[src/rtl/debounce_scan_ctrl_pkg.sv]
// Shared types and helpers for the round-robin debounce controller.
// The optional edge-pulse outputs are enabled by defining DEB_EVENT_EN.
package debounce_scan_ctrl_pkg;

    typedef enum logic {
        IDLE = 1'b0,
        SCAN = 1'b1
    } state_t;

    localparam int DEF_N_CH       = 4;
    localparam int DEF_TICK_DIV   = 1000;
    localparam int DEF_STABLE_CNT = 8;
    localparam bit DEF_RESET_VAL  = 1'b0;

    // Bits needed to hold values 0..n-1, never less than one bit.
    function automatic int width_for(input int n);
        return (n <= 2) ? 1 : $clog2(n);
    endfunction

endpackage

[src/rtl/debounce_scan_ctrl_sync2.sv]
// Two-flop synchronizer for one raw input bit.
// Reset level is a parameter so it matches the debounced output reset level.
module deb_sync2 #(
    parameter bit RESET_VAL = 1'b0
) (
    input  logic clk,
    input  logic rst,
    input  logic d,
    output logic q
);

    logic meta;

    always_ff @(posedge clk or posedge rst) begin
        if (rst) begin
            meta <= RESET_VAL;
            q    <= RESET_VAL;
        end else begin
            meta <= d;
            q    <= meta;
        end
    end

endmodule

[src/rtl/debounce_scan_ctrl.sv]
// Debounce controller: one shared sample/compare engine visits N_CH channels round-robin.
// Define DEB_EVENT_EN to build the rise_pulse/fall_pulse logic; otherwise both are tied low.
module debounce_scan_ctrl
    import debounce_scan_ctrl_pkg::*;
#(
    parameter int N_CH       = DEF_N_CH,
    parameter int TICK_DIV   = DEF_TICK_DIV,
    parameter int STABLE_CNT = DEF_STABLE_CNT,
    parameter bit RESET_VAL  = DEF_RESET_VAL
) (
    input  logic            clk,
    input  logic            rst,
    input  logic [N_CH-1:0] sig_in,
    output logic [N_CH-1:0] sig_out,
    output logic [N_CH-1:0] rise_pulse,
    output logic [N_CH-1:0] fall_pulse,
    output logic            overrun
);

    localparam int IDX_W   = width_for(N_CH);
    localparam int CNT_W   = width_for(STABLE_CNT + 1);
    localparam int PRESC_W = width_for(TICK_DIV);

    logic [N_CH-1:0] sync;

    for (genvar g = 0; g < N_CH; g++) begin : g_sync
        deb_sync2 #(.RESET_VAL(RESET_VAL)) u_sync (
            .clk (clk),
            .rst (rst),
            .d   (sig_in[g]),
            .q   (sync[g])
        );
    end

    logic [PRESC_W-1:0] presc;
    logic               tick;

    assign tick = (presc == PRESC_W'(TICK_DIV - 1));

    always_ff @(posedge clk or posedge rst) begin
        if (rst) begin
            presc <= '0;
        end else if (tick) begin
            presc <= '0;
        end else begin
            presc <= presc + 1'b1;
        end
    end

    state_t           state, state_nxt;
    logic [IDX_W-1:0] idx, idx_nxt;

    always_ff @(posedge clk or posedge rst) begin
        if (rst) begin
            state <= IDLE;
            idx   <= '0;
        end else begin
            state <= state_nxt;
            idx   <= idx_nxt;
        end
    end

    always_comb begin
        state_nxt = state;
        idx_nxt   = idx;
        case (state)
            IDLE: begin
                if (tick) begin
                    state_nxt = SCAN;
                    idx_nxt   = '0;
                end
            end
            SCAN: begin
                if (idx == IDX_W'(N_CH - 1)) begin
                    state_nxt = IDLE;
                    idx_nxt   = '0;
                end else begin
                    idx_nxt = idx + 1'b1;
                end
            end
            default: begin
                state_nxt = IDLE;
                idx_nxt   = '0;
            end
        endcase
    end

    // Shared engine: only the channel selected by idx is looked at this cycle.
    logic [N_CH-1:0][CNT_W-1:0] cnt;
    logic                       cur_sample;
    logic                       cur_out;
    logic [CNT_W-1:0]           cur_cnt;
    logic                       differ;
    logic                       flip;

    always_comb begin
        cur_sample = sync[idx];
        cur_out    = sig_out[idx];
        cur_cnt    = cnt[idx];
        differ     = (state == SCAN) && (cur_sample != cur_out);
        flip       = differ && (cur_cnt == CNT_W'(STABLE_CNT - 1));
    end

    always_ff @(posedge clk or posedge rst) begin
        if (rst) begin
            sig_out <= {N_CH{RESET_VAL}};
            cnt     <= '0;
        end else if (state == SCAN) begin
            if (!differ) begin
                cnt[idx] <= '0;
            end else if (flip) begin
                cnt[idx]     <= '0;
                sig_out[idx] <= ~cur_out;
            end else begin
                cnt[idx] <= cur_cnt + 1'b1;
            end
        end
    end

    // A tick landing mid-scan is simply ignored by the FSM; remember that it happened.
    always_ff @(posedge clk or posedge rst) begin
        if (rst) begin
            overrun <= 1'b0;
        end else if (tick && (state == SCAN)) begin
            overrun <= 1'b1;
        end
    end

`ifdef DEB_EVENT_EN
    always_ff @(posedge clk or posedge rst) begin
        if (rst) begin
            rise_pulse <= '0;
            fall_pulse <= '0;
        end else begin
            rise_pulse <= '0;
            fall_pulse <= '0;
            if (flip) begin
                if (cur_out == 1'b0) begin
                    rise_pulse[idx] <= 1'b1;
                end else begin
                    fall_pulse[idx] <= 1'b1;
                end
            end
        end
    end
`else
    assign rise_pulse = '0;
    assign fall_pulse = '0;
`endif

endmodule

[config.mk]
export PLATFORM = ihp-sg13g2
export DESIGN_NAME = debounce_scan_ctrl
export DESIGN_NICKNAME = d
export VERILOG_FILES = /design/src/rtl/debounce_scan_ctrl_pkg.sv /design/src/rtl/debounce_scan_ctrl_sync2.sv /design/src/rtl/debounce_scan_ctrl.sv
export SDC_FILE = /design/constraint.sdc
export NUM_CORES = 1
export LEC_CHECK = 0
export ABC_CLOCK_PERIOD_IN_PS = 1300
export BUFFER_PORTS_ARGS = -buffer_cell sg13g2_buf_2
export CAP_MARGIN = 25
export CORE_MARGIN = 25
export CORE_UTILIZATION = 52
export DETAILED_ROUTE_END_ITERATION = 6
export GPL_TIMING_DRIVEN = 0
export PLACE_DENSITY = 0.81
export SYNTH_ARGS = -nofsm -noshare
export SYNTH_HDL_FRONTEND = slang
export SYNTH_SLANG_ARGS = --single-unit
[constraint.sdc]
create_clock -name clk -period 1.3 [get_ports clk]
set_input_delay 0.39 -clock clk [delete_from_list [all_inputs] [get_ports clk]]
set_output_delay 0.39 -clock clk [all_outputs]
set_load 0.01 [all_outputs]
==> results of run 1 <==
==> cell families (layout without fill, tap and decap cells) <==
group / Yosys count / count (layout) / share of synthesized area
XOR/XNOR: 21 / 21 / 0.0858
buffers and inverters: 19 / 62 / 0.0490
AO/OA/AOI/OAI: 19 / 19 / 0.0506
flip-flops: 42 / 42 / 0.579
AND/OR/NAND/NOR: 52 / 52 / 0.138
other: 1 / 8 / 0.00204
multiplexers: 12 / 12 / 0.0950
==> flip-flops by register name, indices dropped and copies added, names as in the netlist <==
signal and cells:
cnt 16, presc 10, idx 2, sig_out 4, state 1, g_sync.u_sync.q 4, overrun 1, g_sync.u_sync.meta 4
==> repair_timing <==
item,in CTS,in global routing
endpoints found under the hold margin,0,0
pin swaps,4,3
gates resized for setup,6,4
setup buffers,4,5
endpoints found under the setup margin,20,16
==> power groups by stage <==
stage	combinational, mW	clock, mW	sequential [mW]
final	0.0503	0.547	1.74
after global routing	0.0556	0.609	1.74
after CTS	0.0469	0.563	1.74
after detailed placement	0.0449	0	1.76
after global placement	0.0388	0	1.76
after floorplan	0.0308	0	1.76
==> per-stage QoR <==
stage	hold slack [ps]	power (mW)	cell area (µm²)
finish	193	2.34	4070
detailed placement	184	1.80	3760
global route	195	2.40	4070
floorplan	184	1.79	3610
CTS	192	2.35	3990
global placement	185	1.80	3700
==> synth_stat cells <==
master,instances,area (µm²)
inv_1,5,27.2
a21o_1,2,25.4
nor2_1,6,43.5
buf_1,11,79.8
nor3_1,5,45.4
o21ai_1,15,136
mux2_1,6,109
xor2_1,8,116
buf_4,1,14.5
inv_2,1,7.26
nand2_2,1,10.9
nand3_1,6,54.4
and4_1,1,14.5
a21oi_1,2,18.1
tielo,1,7.26
nand2_1,18,131
nand4_1,6,65.3
xnor2_1,13,189
dfrbpq_1,42,2060
nor4_2,2,43.5
nor2b_1,3,27.2
buf_16,1,45.4
mux4_1,6,229
nand3b_1,1,12.7
or4_1,3,43.5
==> worst paths after layout <==
| kind | slack [ps] | endpoint | cells past startpoint |
|---|---|---|---|
| max in group asynchronous | 130 | cnt[8] | 5 |
| setup / recovery | 50 | sig_out[0] | 7 |
| hold reg to reg | 190 | g_sync[0].u_sync.q | 0 |
| hold / removal | 190 | g_sync[0].u_sync.q | 0 |
| min in group asynchronous | 570 | sig_out[1] | 3 |
| setup reg to reg | 50 | sig_out[0] | 7 |
==> worst register-to-register path, stage by stage (launching register included) <==
cell      delay, ps
dfrbpq_2        200
buf_16           80
buf_16           70
mux4_1          210
nand3_1         150
buf_1           130
nor4_2          170
xor2_1          130
==> area by class of cell <==
type                            instances  area (µm²)
Multi-Input combinational cell        104        1330
Buffer                                 13         142
Tie cell                                8        58.1
Sequential cell                        42        2060
Fill cell                             308        2440
Inverter                                6        36.3
Clock buffer                            9         131
Timing Repair Buffer                   28         285
Clock inverter                          6        32.7
==> layout by cell type (no fill, tap or decap), drive strengths merged, types with 8 or more instances in the layout <==
cell type / Yosys / routed
o21ai: 15 / 15
dfrbpq: 42 / 42
xor2: 8 / 8
tielo: 1 / 8
inv: 6 / 12
nand2: 19 / 19
xnor2: 13 / 13
buf: 13 / 50
==> routing by layer <==
metal	track usage	share of wire
Metal4	0	0.037
Metal5	0	0
Metal2	0.125	0.56
Metal3	0.0679	0.40
==> reports/qor.json, run 1 <==
{
  "power_and_ir_drop": {
    "power.combinational.fraction": 0.022,
    "sw_frac_of_total": 0.135,
    "share_clk_of_total_power": 0.234,
    "p_int_mw": 2.02,
    "switching_power_uw": 315,
    "worst_ir_drop_on_vdd_mv": 5.52,
    "pwr_density_cell_mw_per_mm2": 574,
    "power.leakage_nw": 179,
    "seq_power_share": 0.744
  },
  "routing": {
    "routed_via_density": 6.34,
    "wl_metal3_um": 2350,
    "drc": 0,
    "wl_per_cell_um": 27.2,
    "route.antenna.remaining_nets": 0,
    "total_routed_wirelength_um": 5870,
    "drt_first_iter_violations": 81,
    "detailedRoute.firstPassIterationCount": 4,
    "route.metal4.wl_um": 217,
    "routed-via-count": 1370,
    "routedLengthmetal2_um": 3300
  },
  "global_route": {
    "antenna_violations_before_repair": 0,
    "total_global_routing_overflow": 0,
    "grt_first_pass_wirelength_um": 9130,
    "grt_use_total": 0.0465,
    "first_global_vias": 1333,
    "grt_start_max_net_pins": 9
  },
  "min_path": {
    "hold_path_class": "reg -> reg",
    "min_from": "g_sync[0].u_sync.meta"
  },
  "critical_path": {
    "timing.critical_path.to_type": "flop",
    "critPathMaxFanout": 8,
    "timing.critical_path.buf_inv": 3,
    "crit_path_top_cell_by_count": "buf_16",
    "worst-endpoint-arrival_ps": 1350,
    "critical-path-top-delay-family": "simple AND/OR/NAND/NOR gates",
    "worst_setup_path_startpoint": "idx[1]",
    "path_cells": "buf_16 > buf_16 > mux4_1 > nand3_1 > buf_1 > nor4_2 > xor2_1",
    "ff_to_ff_start": "idx[1]",
    "cp.required_ps": 1400,
    "worst_path_max_delay_cell": "mux4_1",
    "startpoint_type": "flop",
    "criticalPathCategory": "reg -> reg",
    "critPathMaxStageDelay_ps": 210
  },
  "clocking": {
    "cts_root_buffer": "buf_4",
    "ctsHtreeMaxLevel": 3,
    "numClockSinks": 42,
    "max-clock-path-buffers": 2,
    "cts.hold.buffers_added": 0,
    "cts.clk_slew.worst_paths_ps": 40,
    "tritoncts.num_buffers": 9,
    "tritoncts": "built",
    "clk-insertion-delay-late_ps": 220
  },
  "sta": {
    "relSlewSlack": 0.856,
    "setup_total_negative_slack_ps": 0,
    "finalHoldViolCount": 0,
    "number_of_max_fanout_violations_in_the_final_report": 0,
    "postLayoutSetupSlackWorst_ps": 46.3,
    "max_clock_freq_mhz": 798,
    "shortest_period_the_worst_path_allows_ps": 1250,
    "period_share": 0.964,
    "report.final.setup_viol": 0,
    "slew_violations": 0,
    "worst_clock_skew_ps": 4.70,
    "worstMarginPinSlew_ps": 362
  },
  "synthesis": {
    "post_synthesis_cell_area_mm2": 0.00355,
    "ys_ff_latch": 42,
    "seq_area_frac_synth": 0.579,
    "syn_inst_count": 166,
    "synth_area_per_cell_um2": 21.4,
    "ys_warn_count": 1,
    "yosys.cell_types.count": 25
  },
  "die": {
    "dieArea_mm2": 0.0176,
    "start_util": 0.545,
    "fp.dieW_um": 133,
    "number_of_top_level_pins": 19,
    "num_tap_cells": 0,
    "rows": 21,
    "fp.dieH_um": 133,
    "core_mm2": 0.00652
  },
  "cells_and_area": {
    "drive_gt1_frac": 0.171,
    "postLayoutCoreUtil": 0.625,
    "final_nets": 218,
    "antennaDiodeCount": 0,
    "synthToLayoutAreaGrowth_pct": 14.6,
    "post_layout_cell_count": 216
  },
  "run_status": {
    "run_status": "finished, final reports clean"
  },
  "flow_run": {
    "cap_viol_max_count": 0
  },
  "placement": {
    "gp_congestion": 0.569,
    "dp_hpwl_um": 4370,
    "numPlacedInstances": 192,
    "worst_slack_at_placement_ps": -261,
    "portBuffers": 10
  }
}
(Power assumes the default switching activity.)
==> inputs of run 2 (changes only) <==
- ABC_AREA: default -> 1
- CORE_UTILIZATION: 52 -> 54
- PLACE_DENSITY: 0.81 -> 0.82
==> run 2 against run 1 <==
Largest cell class unchanged. Highest routed layer unchanged. Critical endpoint unchanged. The flow now finishes with violations (negative setup slack). Core utilization rose by 9.3 points. Power is 0.48% higher. Largest power group unchanged. Synthesized cell count up 80%.
==> reports/qor.json, run 2 <==
{
  "cells_and_area": {
    "largest_register_ffs": 16,
    "synthToLayoutAreaGrowth_pct": 25.0,
    "regMostFlops": "cnt",
    "layout.cells.most_common": "nand2_1",
    "biggest_regs": "cnt x16, presc x10",
    "n_fill_cell": 304,
    "layout_common_cells": "nand2_1 (66), nand2_2 (50), buf_1 (40), dfrbpq_1 (40), inv_1 (27)",
    "final_nets": 377,
    "drive_gt1_frac": 0.301,
    "antennaDiodeCount": 0
  },
  "power_and_ir_drop": {
    "share_clk_of_total_power": 0.243,
    "p_int_mw": 2.01,
    "power.combinational.fraction": 0.018,
    "sw_frac_of_total": 0.142,
    "worst_ir_drop_on_vdd_mv": 6.44,
    "total_power_mw": 2.35,
    "power.leakage_nw": 169,
    "pwr_density_cell_mw_per_mm2": 450,
    "seq_power_share": 0.739,
    "switching_power_uw": 332
  },
  "flow_run": {
    "cap_viol_max_count": 0
  },
  "critical_path": {
    "worst_r2r_path_depth": 12,
    "critical-path-top-delay-family": "simple AND/OR/NAND/NOR gates",
    "startpoint_type": "flop",
    "timing.critical_path.buf_inv": 3,
    "cp.required_ps": 1410,
    "path_cells": "buf_8 > buf_1 > nand3_1 > nand2_1 > nor2_2 > nand2_2 > nand2_2 > nor3_1 > inv_1 > nor2_1 > nand2_1 > o21ai_1",
    "critical_path_cell_count": 12,
    "critPathMaxFanout": 5,
    "timing.critical_path.to_type": "flop",
    "worst_path_max_delay_cell": "nor3_1",
    "critPathMaxStageDelay_ps": 270,
    "worst-endpoint-arrival_ps": 1550,
    "criticalPathCategory": "reg -> reg"
  },
  "sta": {
    "report.final.setup_viol": 19,
    "max_clock_freq_mhz": 694,
    "rsz0062_at_grt": "true",
    "hold_slack_ps": 194,
    "finalHoldViolCount": 0,
    "shortest_period_the_worst_path_allows_ps": 1440,
    "worst_clock_skew_ps": 5.30,
    "postLayoutSetupSlackWorst_ps": -141,
    "number_of_max_fanout_violations_in_the_final_report": 0,
    "worstMarginPinSlew_ps": 304,
    "period_share": 1.11,
    "relSlewSlack": 0.879,
    "slew_violations": 0
  },
  "clocking": {
    "numClockSinks": 42,
    "tritoncts": "built",
    "tritoncts.num_buffers": 9,
    "clk-insertion-delay-late_ps": 230,
    "cts.hold.buffers_added": 0,
    "max-clock-path-buffers": 2,
    "cts.clk_slew.worst_paths_ps": 50,
    "cts_root_buffer": "buf_4",
    "ctsHtreeMaxLevel": 3
  },
  "die": {
    "fp.dieH_um": 138,
    "number_of_top_level_pins": 19,
    "num_tap_cells": 0,
    "fp.dieW_um": 138,
    "start_util": 0.574,
    "core_mm2": 0.00726,
    "rows": 22,
    "dieArea_mm2": 0.0190
  },
  "synthesis": {
    "synth.area.top_cells": "dfrbpq_1 (49%), nand2_1 (19%), nand3_1 (5.0%), nor2b_1 (3.7%), nor2_1 (3.3%)",
    "syn_inst_count": 299,
    "seq_area_frac_synth": 0.493,
    "synth_top_area_share": 0.493,
    "synth_area_per_cell_um2": 14.0,
    "list_of_most_frequent_post_synthesis_cells": "nand2_1 (108), dfrbpq_1 (42), nand3_1 (23)",
    "yosysMostFrequentCell": "nand2_1",
    "yosys.cell_types.count": 20,
    "postSynth.topFlopCell": "dfrbpq_1",
    "ys_ff_latch": 42,
    "post_synthesis_cell_area_mm2": 0.00417,
    "ys_warn_count": 1,
    "synth_top_area_cell": "dfrbpq_1"
  },
  "routing": {
    "detailedRoute.firstPassIterationCount": 4,
    "routed_via_density": 5.79,
    "routed-via-count": 2171,
    "drt_first_iter_violations": 178,
    "drc": 0,
    "wl_per_cell_um": 21.9,
    "total_routed_wirelength_um": 8220,
    "route.antenna.remaining_nets": 0
  },
  "placement": {
    "dp_hpwl_um": 5230,
    "portBuffers": 10,
    "gp_congestion": 0.448
  },
  "global_route": {
    "grt_start_max_net_pins": 9,
    "grt_use_total": 0.0575,
    "total_global_routing_overflow": 0,
    "antenna_violations_before_repair": 0,
    "first_global_vias": 2054,
    "grt_first_pass_wirelength_um": 12500
  },
  "run_status": {
    "violations_in_the_final_reports": "negative setup slack",
    "run_status": "complete, but fails checks"
  },
  "min_path": {
    "hold_path_class": "reg -> reg",
    "timing.hold.worst_path_depth": 0
  }
}
[run 2: changes by cell type in the layout (fill, tap and decap cells not counted), sizes merged, moves of 4 or more]
| cell | delta |
|---|---|
| buf | +27 |
| inv | +19 |
| xnor2 | -13 |
| nand2 | +97 |
| nor2 | +21 |
| a21oi | +4 |
| nand4 | -6 |
| mux4 | -6 |
| mux2 | -6 |
| nor2b | +14 |
| nand3 | +17 |
[run 2: cell families (layout without fill, tap and decap cells)]
kind of cell,Yosys count,in the layout,synth area share
simple gates,191,191,0.367
buf+inv,39,108,0.0735
compound gates,21,21,0.0469
other cells,1,8,0.00174
flops,42,42,0.493
xor+xnor,5,5,0.0174
[run 2: final timing paths]
kind                                        from  slack, ps                  to
max                                       idx[0]       -140          sig_out[0]
min                        g_sync[0].u_sync.meta        190  g_sync[0].u_sync.q
max reg2reg                               idx[0]       -140          sig_out[0]
min reg2reg                g_sync[0].u_sync.meta        190  g_sync[0].u_sync.q
max in group asynchronous                    rst         60  g_sync[0].u_sync.q
min in group asynchronous                    rst        630              cnt[8]
[run 2: per-layer routing]
| metal | up-vias | global-route usage | routed length (µm) |
|---|---|---|---|
| Metal5 | - | 0 | 0 |
| Metal3 | 121 | 0.0839 | 3120 |
| Metal4 | 0 | 0.00328 | 736 |
| Metal1 | 1103 | - | - |
| Metal2 | 947 | 0.151 | 4370 |
[run 2: timing repair]
action / 4_1_cts / 5_1_grt
endpoints found under the setup margin: 29 / 30
cloned: 0 / 0
setup buffers: 21 / 10
pin swaps: 12 / 19
resized for setup: 48 / 41
[run 2: layout make-up]
cell class	count	area, µm²	share of cell area
Buffer	14	174	0.0334
Clock buffer	9	131	0.0250
Multi-Input combinational cell	217	2000	0.384
Timing Repair Buffer	54	606	0.116
Inverter	25	151	0.0289
Clock inverter	6	32.7	0.00626
Tie cell	8	58.1	0.0111
Sequential cell	42	2060	0.395
[run 2: worst register-to-register path: stages, from the launching register on]
cell and delay (ps):
dfrbpq_2 240, buf_8 100, buf_1 70, nand3_1 80, nand2_1 60, nor2_2 60
nand2_2 40, nand2_2 90, nor3_1 270, inv_1 80, nor2_1 110, nand2_1 80
o21ai_1 40
[run 2: stage by stage]
stage | area (µm²) | utilization | setup slack (ps) | instances | setup TNS, ps
after floorplan | 4230 | - | 35.7 | 306 | 0
after global placement | 4320 | 0.594 | -159 | 316 | -2470
after detailed placement | 4410 | 0.607 | -480 | 329 | -12720
after CTS | 4970 | 0.684 | -64.2 | 365 | -882
after global routing | 5220 | 0.718 | -241 | 375 | -3970
final | 5220 | 0.718 | -141 | 375 | -1980
[run 2: power by group through the flow]
stage                     logic [mW]  clock network, mW  registers [mW]
after global routing          0.0482              0.641            1.73
after CTS                     0.0405              0.586            1.73
after detailed placement      0.0383                  0            1.76
final                         0.0420              0.569            1.74
after floorplan               0.0229                  0            1.76
after global placement        0.0310                  0            1.76
==> inputs of run 3 (changes only) <==
==> constraint.sdc (replaced) <==
create_clock -name clk -period 1.3 [get_ports clk]
set_input_delay 0.26 -clock clk [delete_from_list [all_inputs] [get_ports clk]]
set_output_delay 0.26 -clock clk [all_outputs]
set_load 0.01 [all_outputs]
==> run 3 against run 2 <==
Clock power rose by 2%. Clock-buffer cell count did not move. Sequential power barely moved. The run still ends with negative setup slack unresolved. Via count rose by 5.0%. Critical endpoint is now cnt[0]. Sequential share of layout area fell by 0.74 points. Wire length rose by 8.8%.
==> reports/qor.json, run 3 (synthesized netlist as in run 2, its figures left out) <==
{
  "min_path": {
    "hold_path_class": "in -> reg",
    "min_from": "sig_in[2]",
    "timing.hold.worst_path_depth": 1,
    "min_delay_worst_endpoint": "g_sync[2].u_sync.meta"
  },
  "sta": {
    "shortest_period_the_worst_path_allows_ps": 1450,
    "report.final.setup_viol": 20,
    "rsz0062_at_grt": "true",
    "postLayoutSetupSlackWorst_ps": -154,
    "period_share": 1.12,
    "slew_violations": 0,
    "finalHoldViolCount": 0,
    "worstMarginPinSlew_ps": 285,
    "worst_clock_skew_ps": 4.43,
    "number_of_max_fanout_violations_in_the_final_report": 0,
    "max_clock_freq_mhz": 688,
    "relSlewSlack": 0.886,
    "hold_slack_ps": 117
  },
  "routing": {
    "detailedRoute.firstPassIterationCount": 4,
    "wl_per_cell_um": 23.3,
    "route.antenna.remaining_nets": 0,
    "routed_via_density": 5.93,
    "routedLengthmetal2_um": 4610,
    "route.metal4.wl_um": 1020,
    "drc": 0,
    "total_routed_wirelength_um": 8950,
    "wl_metal3_um": 3300,
    "drt_first_iter_violations": 206,
    "top_layer_in_use": "Metal5",
    "routed-via-count": 2279
  },
  "critical_path": {
    "critical-path-top-delay-family": "simple AND/OR/NAND/NOR gates",
    "critPathMaxStageDelay_ps": 220,
    "critPathMaxFanout": 8,
    "critical_path.reg2reg.endpoint": "cnt[0]",
    "timing.critical_path.to_type": "flop",
    "timing.critical_path.buf_inv": 4,
    "cp.required_ps": 1420,
    "worst_r2r_path_depth": 14,
    "startpoint_type": "flop",
    "worst_setup_path_startpoint": "idx[1]",
    "criticalPathCategory": "reg -> reg",
    "worst_path_max_delay_cell": "dfrbpq_2",
    "ff_to_ff_start": "idx[1]",
    "path_cells": "buf_8 > buf_16 > nand3_1 > nand2_1 > nor2_2 > nor2_2 > nand3_1 > buf_4 > nand2_2 > buf_1 > nor2_1 > nor2_2 > nand2_1 > nand2_1",
    "worst-endpoint-arrival_ps": 1570,
    "minimum_setup_slack_among_reg_to_reg_paths_ps": -150
  },
  "clocking": {
    "cts.hold.buffers_added": 0,
    "tritoncts.num_buffers": 9,
    "clk-insertion-delay-late_ps": 230,
    "numClockSinks": 42,
    "cts_root_buffer": "buf_4",
    "tritoncts": "built",
    "ctsHtreeMaxLevel": 3,
    "max-clock-path-buffers": 2,
    "cts.clk_slew.worst_paths_ps": 50
  },
  "cells_and_area": {
    "antennaDiodeCount": 0,
    "largest_register_ffs": 16,
    "final_nets": 386,
    "synthToLayoutAreaGrowth_pct": 27.4,
    "n_fill_cell": 304,
    "postLayoutCoreUtil": 0.732,
    "drive_gt1_frac": 0.297,
    "biggest_regs": "cnt x16, presc x10",
    "regMostFlops": "cnt",
    "layout_common_cells": "nand2_1 (68), nand2_2 (48), buf_1 (46)",
    "layout.cells.most_common": "nand2_1"
  },
  "placement": {
    "dp_hpwl_um": 5430,
    "gp_congestion": 0.491,
    "portBuffers": 10
  },
  "die": {
    "fp.dieW_um": 138,
    "start_util": 0.574,
    "number_of_top_level_pins": 19,
    "fp.dieH_um": 138,
    "num_tap_cells": 0,
    "dieArea_mm2": 0.0190,
    "core_mm2": 0.00726,
    "rows": 22
  },
  "run_status": {
    "violations_in_the_final_reports": "negative setup slack",
    "run_status": "complete, but fails checks"
  },
  "power_and_ir_drop": {
    "seq_power_share": 0.736,
    "power.leakage_nw": 163,
    "pwr_density_cell_mw_per_mm2": 443,
    "sw_frac_of_total": 0.145,
    "power.combinational.fraction": 0.018,
    "switching_power_uw": 342,
    "p_int_mw": 2.01,
    "worst_ir_drop_on_vdd_mv": 5.78,
    "share_clk_of_total_power": 0.246
  },
  "global_route": {
    "first_global_vias": 2096,
    "grt_first_pass_wirelength_um": 13400,
    "grt_use_total": 0.0619,
    "antenna_violations_before_repair": 0,
    "grt_start_max_net_pins": 9,
    "total_global_routing_overflow": 0
  },
  "flow_run": {
    "cap_viol_max_count": 0
  }
}
-- run 3: cell types whose count changed in the layout (fill, tap and decap cells not counted), sizes merged --
cell,change
buf,+9
-- run 3: cell type report --
cell class	count	area, µm²	area share
flip-flops and latches	42	2060	0.388
multi-input cells	217	2010	0.378
repair buffers	63	704	0.132
plain buffers	14	174	0.0328
inverters	25	149	0.0280
clock buffers	9	131	0.0246
tie cells	8	58.1	0.0109
clock inverters	6	32.7	0.00614
-- run 3: per-stage QoR --
step           instance area [µm²]  instances  power (mW)  TNS, ps  setup slack (ps)
2_1_floorplan                 4220        306        1.78        0              35.7
3_3_place_gp                  4310        316        1.79   -10370              -199
3_5_place_dp                  4410        329        1.79    -9860              -492
4_1_cts                       5110        378        2.37     -620             -43.6
5_1_grt                       5320        384        2.42    -3730              -223
6_report                      5320        384        2.36    -2450              -154
-- run 3: worst max-delay path by stage --
stage / to / slack (ps) / depth (start not counted)
detailed placement: cnt[4] / -490 / 15
global placement: cnt[10] / -200 / 2
CTS: cnt[4] / -40 / 16
finish: cnt[0] / -150 / 14
global route: cnt[2] / -220 / 15
floorplan: cnt[12] / 40 / 13
-- run 3: what timing repair did --
item	in CTS	in global routing
pin swaps	26	16
gates cloned	0	0
resized for setup	54	35
setup buffers	35	12
hold endpoints to repair	0	0
endpoints found under the setup margin	29	30
-- run 3: per-layer routing --
layer / up-vias / GRT usage
Metal5: - / 0
Metal4: 3 / 0.00234
Metal3: 143 / 0.0854
Metal2: 1009 / 0.170
Metal1: 1124 / -
-- run 3: power groups by stage --
stage | logic, mW | clock network (mW) | registers, mW
2_1_floorplan | 0.0228 | 0 | 1.76
3_3_place_gp | 0.0308 | 0 | 1.76
3_5_place_dp | 0.0383 | 0 | 1.76
4_1_cts | 0.0395 | 0.591 | 1.73
5_1_grt | 0.0475 | 0.641 | 1.73
6_report | 0.0414 | 0.579 | 1.73
